[config.mk]
export PLATFORM = asap7
export DESIGN_NAME = jtag_tap_ctrl
export DESIGN_NICKNAME = d
export VERILOG_FILES = /design/src/rtl/jtag_tap_ctrl.sv
export SDC_FILE = /design/constraint.sdc
export NUM_CORES = 1
export LEC_CHECK = 0
export BUFFER_PORTS_ARGS = -buffer_cell BUFx2_ASAP7_75t_R
export CAP_MARGIN = 20
export CORE_MARGIN = 2
export CORE_UTILIZATION = 30
export CORNER = WC
export DETAILED_ROUTE_END_ITERATION = 12
export PLACE_DENSITY = 0.53
export SLEW_MARGIN = 20
export SYNTH_ARGS = -nofsm -noshare
export SYNTH_HDL_FRONTEND = slang
export SYNTH_SLANG_ARGS = --single-unit
[constraint.sdc]
# times in ps, capacitances in fF
create_clock -name tck -period 682 [get_ports tck]
set_input_delay 102.3 -clock tck [delete_from_list [all_inputs] [get_ports tck]]
set_output_delay 102.3 -clock tck [all_outputs]
set_load 1 [all_outputs]
[src/rtl/jtag_tap_ctrl.sv]
// IEEE 1149.1 TAP controller with IR, BYPASS, IDCODE and one USER data register.
// Capture/shift on tck rising edge; tdo and register updates on tck falling edge.
module jtag_tap_ctrl #(
    parameter int unsigned IR_WIDTH   = 4,
    parameter logic [31:0] IDCODE_VAL = 32'h1ABC_D0E1,
    parameter int unsigned USER_WIDTH = 8
) (
    input  logic                  tck,
    input  logic                  trst,
    input  logic                  tms,
    input  logic                  tdi,
    output logic                  tdo,
    output logic                  tdo_en,
    output logic [IR_WIDTH-1:0]   ir_q,
    output logic [USER_WIDTH-1:0] user_q,
    output logic [3:0]            tap_state
);

    typedef enum logic [3:0] {
        TLR, RTI, SEL_DR, CAP_DR, SH_DR, EX1_DR, PA_DR, EX2_DR,
        UPD_DR, SEL_IR, CAP_IR, SH_IR, EX1_IR, PA_IR, EX2_IR, UPD_IR
    } tap_e;

    localparam logic [IR_WIDTH-1:0] IR_IDCODE = IR_WIDTH'(1);
    localparam logic [IR_WIDTH-1:0] IR_USER   = IR_WIDTH'(2);
    localparam logic [IR_WIDTH-1:0] IR_CAPT   = IR_WIDTH'(4'b0101);

    tap_e state, state_nxt;

    logic [IR_WIDTH-1:0]   ir_sr;
    logic [31:0]           id_sr;
    logic [USER_WIDTH-1:0] usr_sr;
    logic                  bp_sr;
    logic                  sel_idcode;
    logic                  sel_user;
    logic                  dr_lsb;

    assign tap_state  = state;
    assign sel_idcode = (ir_q == IR_IDCODE);
    assign sel_user   = (ir_q == IR_USER);

    always_ff @(posedge tck or negedge trst) begin
        if (!trst) state <= TLR;
        else       state <= state_nxt;
    end

    always_comb begin
        state_nxt = state;
        unique case (state)
            TLR:    state_nxt = tms ? TLR    : RTI;
            RTI:    state_nxt = tms ? SEL_DR : RTI;
            SEL_DR: state_nxt = tms ? SEL_IR : CAP_DR;
            CAP_DR: state_nxt = tms ? EX1_DR : SH_DR;
            SH_DR:  state_nxt = tms ? EX1_DR : SH_DR;
            EX1_DR: state_nxt = tms ? UPD_DR : PA_DR;
            PA_DR:  state_nxt = tms ? EX2_DR : PA_DR;
            EX2_DR: state_nxt = tms ? UPD_DR : SH_DR;
            UPD_DR: state_nxt = tms ? SEL_DR : RTI;
            SEL_IR: state_nxt = tms ? TLR    : CAP_IR;
            CAP_IR: state_nxt = tms ? EX1_IR : SH_IR;
            SH_IR:  state_nxt = tms ? EX1_IR : SH_IR;
            EX1_IR: state_nxt = tms ? UPD_IR : PA_IR;
            PA_IR:  state_nxt = tms ? EX2_IR : PA_IR;
            EX2_IR: state_nxt = tms ? UPD_IR : SH_IR;
            UPD_IR: state_nxt = tms ? SEL_DR : RTI;
        endcase
    end

    always_comb begin
        dr_lsb = bp_sr;
        unique case (1'b1)
            sel_idcode: dr_lsb = id_sr[0];
            sel_user:   dr_lsb = usr_sr[0];
            default:    dr_lsb = bp_sr;
        endcase
    end

    // Only the selected DR moves; pause/exit states leave everything intact.
    always_ff @(posedge tck or negedge trst) begin
        if (!trst) begin
            ir_sr  <= '0;
            id_sr  <= '0;
            usr_sr <= '0;
            bp_sr  <= 1'b0;
        end else begin
            case (state)
                CAP_IR: ir_sr <= IR_CAPT;
                SH_IR:  ir_sr <= {tdi, ir_sr[IR_WIDTH-1:1]};
                CAP_DR: begin
                    bp_sr <= 1'b0;
                    unique case (1'b1)
                        sel_idcode: id_sr  <= IDCODE_VAL;
                        sel_user:   usr_sr <= user_q;
                        default:    ;
                    endcase
                end
                SH_DR: begin
                    unique case (1'b1)
                        sel_idcode: id_sr  <= {tdi, id_sr[31:1]};
                        sel_user:   usr_sr <= {tdi, usr_sr[USER_WIDTH-1:1]};
                        default:    bp_sr  <= tdi;
                    endcase
                end
                default: ;
            endcase
        end
    end

    always_ff @(negedge tck or negedge trst) begin
        if (!trst) begin
            tdo    <= 1'b0;
            tdo_en <= 1'b0;
            ir_q   <= IR_IDCODE;
            user_q <= '0;
        end else begin
            tdo    <= 1'b0;
            tdo_en <= 1'b0;
            case (state)
                SH_IR: begin
                    tdo    <= ir_sr[0];
                    tdo_en <= 1'b1;
                end
                SH_DR: begin
                    tdo    <= dr_lsb;
                    tdo_en <= 1'b1;
                end
                UPD_IR: ir_q <= ir_sr;
                UPD_DR: if (sel_user) user_q <= usr_sr;
                TLR:    ir_q <= IR_IDCODE;
                default: ;
            endcase
        end
    end

endmodule

==> flow_summary_export.csv <==
group,metric,value,unit
outcome,status,"finished with violations",
floorplan,die_height,16.4,µm
logic_synthesis,synth_area_per_cell,0.169,µm²
logic_synthesis,synthesis.area,46.2,µm²
power,switching_share,0.399,
floorplan,io_pins,22,
worst_setup_path,r2r_slack,-47,ps
clock_tree,cts_root_buf,"BUFx4",
floorplan,die_w,16.4,µm
floorplan,die-area,269,µm²
clock_tree,cts_max_level,3,
detailed_routing,drc,0,
logic_synthesis,synth_seq_cells,63,
worst_setup_path,cp.arrival,631,ps
timing,hold-worst-slack,11.4,ps
floorplan,initial_core_util,0.309,
logic_synthesis,ys_seq_area_frac,0.516,
placed_design,dp.cells,453,
placed_design,post-place-ws,0.144,ps
placed_design,place_congestion,0.528,
timing,slew_headroom,0.463,
logic_synthesis,syn_inst,273,
worst_setup_path,r2r_start,"ir_q[0]",
finish,final_layout_size_suffix_gt1_frac,0.363,
floorplan,rows,45,
worst_setup_path,cpMostUsedCell,"BUFx6f",
outcome,violations,"setup timing",
timing,fin_ws,-51.0,ps
worst_setup_path,cp_slowest_cell,"DFFASRHQNx1",
timing,hold_violations,0,
finish,final_core_util,0.393,
detailed_routing,dr.pass1.iters,2,
detailed_routing,wl_m4,60,µm
worst_setup_path,worstPathCellList,"INVx2, BUFx6f, BUFx6f",
detailed_routing,m2_length,387,µm
grt,grt_pass1_vias,3004,
clock_tree,clock_path_buffers,2,
clock_tree,insertion_delay,117,ps
worst_setup_path,worstSetupStartpointType,"flop",
detailed_routing,wl_per_cell,1.81,µm
detailed_routing,via_per_inst,6.31,
finish,layout.cells.non_filler,509,
power,power,0.364,mW
placed_design,place_hpwl,652,µm
detailed_routing,m3_wirelength,455,µm
worst_setup_path,path_class,"reg2out",
worst_setup_path,crit_fanout,2,
timing,fin_worst_skew,32.6,ps
power,p_comb_frac,0.465,
logic_synthesis,synth_top_area_share,0.516,
finish,area_growth,27.1,%
worst_setup_path,cpPeakStageDelay,99,ps
run,drv_cap,0,
power,peakVddDrop,1.32,mV
clock_tree,clock-sinks,63,
timing,tightest_slew,172,ps
detailed_routing,vias,3214,
clock_tree,clkTransAtPathRegs,30,ps
detailed_routing,drtAntennaViolNets,0,
power,p_seq_frac,0.364,
grt,grt_max_degree,39,
grt,grt_pass1_wl,1.50,mm
clock_tree,cts_tree,"built",
detailed_routing,routed_wl,920,µm
power,p_per_area,6180,nW/µm²
floorplan,core_area,150,µm²
timing,setup_viol,55,
hold_path,min_path_type,"in2async",
placed_design,dpl-instance-area,53.5,µm²
worst_setup_path,worstSetupEndpointType,"primary output",
grt,grtUsageTotal,0.0439,
logic_synthesis,ys_top_cells_by_area,"DFFASRHQNx1 52%, OAI22x1 5.0%, OA21x2 4.9%",
worst_setup_path,crit_required,580,ps
detailed_routing,drt_iter0_markers,59,
timing,final-max-slew-violation-count,0,
finish,antenna_cells,0,
power,power_switching,0.145,mW
finish,finalNetCount,419,
timing,rsz0062_at_grt,"yes",
power,clkPwrFrac,0.171,
finish,final_area,58.8,µm²
power,intPower,0.218,mW
logic_synthesis,ys_types,31,
finish,fillCellCount,723,
clock_tree,numCtsBuffers,9,
grt,grt_remaining_overflow,0,
power,cellLeakagePower,638,nW
worst_setup_path,r2r_cells,6,
logic_synthesis,synth_area_leader_cell,"DFFASRHQNx1",
timing,fin_setup_tns,-1859,ps
worst_setup_path,rr_endpoint,"id_sr[6]",
logic_synthesis,yosys_warnings,1,
placed_design,port_buffers,21,
[power groups by stage]
stage               Combinational (mW)  Clock [mW]  Sequential [mW]
floorplan                        0.139     0.00380            0.131
global placement                 0.152     0.00380            0.134
detailed placement               0.154     0.00380            0.134
CTS                              0.167      0.0637            0.132
global route                     0.179      0.0674            0.134
finish                           0.169      0.0623            0.132
[layout by cell type, fill, tap and decap left out, types with 2 or more instances in the layout]
master       netlist  final
BUFx6f             7     17
AO21x1            18     17
INVx2              2     12
NOR2x1             2      2
XOR2x2             2      2
INVx1             33     35
OAI21x1            2      2
DFFASRHQNx1       63     63
AND3x1             5      5
AOI22x1           15     15
OA21x2            22     22
AOI21x1            5      5
NAND2x2            2      4
BUFx2             10     39
AO32x1             3      3
AND4x1             3      2
AND2x2             4      4
OAI22x1           16     16
BUFx3              4     24
BUFx4              0      9
OR4x1             12     12
AO221x1           12     12
NAND2x1            8      6
TIEHIx1            1     63
OR3x1              8      8
AO31x2             8      8
INVx4              0      4
[kinds of logic (layout without fill, tap and decap cells)]
group | Yosys count | in the layout | share of synthesized area
AO/OA/AOI/OAI | 103 | 103 | 0.289
flip-flops | 63 | 63 | 0.516
buffers and inverters | 57 | 141 | 0.0848
AND/OR/NAND/NOR | 47 | 47 | 0.102
XOR/XNOR | 2 | 2 | 0.00694
other | 1 | 63 | 0.000946
[critical path: cells and delay by family (launching register included)]
kind	cells	cell delay, ps
flip-flops	1	99
buffers and inverters	3	73
[how the worst max path moves through the flow]
stage / start / end / slack [ps] / depth (start not counted)
after floorplan: tap_state[0] / tdo / -17 / 6
after global placement: ir_q[0] / id_sr[8] / 8 / 4
after detailed placement: ir_q[0] / id_sr[10] / 0.1 / 4
final: ir_q[0] / ir_q[0] / -51 / 3
after CTS: ir_q[0] / ir_q[0] / -50 / 3
after global routing: ir_q[3] / ir_q[3] / -63 / 3
[state kept, by name, summed over array words and instances (netlist names)]
name,count
usr_sr,8
ir_sr,4
user_q,8
tdo,1
tdo_en,1
bp_sr,1
id_sr,32
tap_state,4
ir_q,4
[synth_stat cells]
cell	n
AND2x4	1
NAND3x1	1
AOI21x1	5
OA21x2	22
OR4x1	12
BUFx3	4
BUFx12f	1
AND3x1	5
OA211x2	1
AO31x2	8
AND3x4	1
INVx1	33
XOR2x2	2
TIEHIx1	1
AO33x2	1
AOI22x1	15
NOR2x1	2
OAI22x1	16
NAND2x2	2
DFFASRHQNx1	63
BUFx2	10
OAI21x1	2
INVx2	2
AND4x1	3
AO21x1	18
AO221x1	12
OR3x1	8
AND2x2	4
BUFx6f	7
NAND2x1	8
AO32x1	3
[cell type report]
type | instances | area, µm² | share of cell area
Multi-Input combinational cell | 152 | 18.5 | 0.315
Tie cell | 63 | 2.76 | 0.0469
Clock buffer | 11 | 1.06 | 0.0181
Clock inverter | 18 | 0.948 | 0.0161
Inverter | 34 | 1.71 | 0.0290
Tap cell | 90 | 2.62 | 0.0446
Timing Repair Buffer | 78 | 7.28 | 0.124
Sequential cell | 63 | 23.9 | 0.406
[layer usage]
layer | vias up | global-route usage | part of all wire
M1 | 1205 | - | -
M3 | 127 | 0.0858 | 0.49
M5 | 0 | 0.0131 | 0.018
M4 | 23 | 0.0181 | 0.065
M2 | 1859 | 0.0974 | 0.42
M6 | 0 | 0 | 0
M7 | - | 0 | 0
[repair_timing]
item | 4_1_cts | 5_1_grt
gates cloned | 2 | 1
setup buffers | 20 | 5
hold buffers | 0 | 0
resized for setup | 43 | 8
setup endpoints to repair | 55 | 55
pin swaps | 3 | 2
endpoints found under the hold margin | 0 | 0
Note: power is estimated with default switching activity, not from simulation.
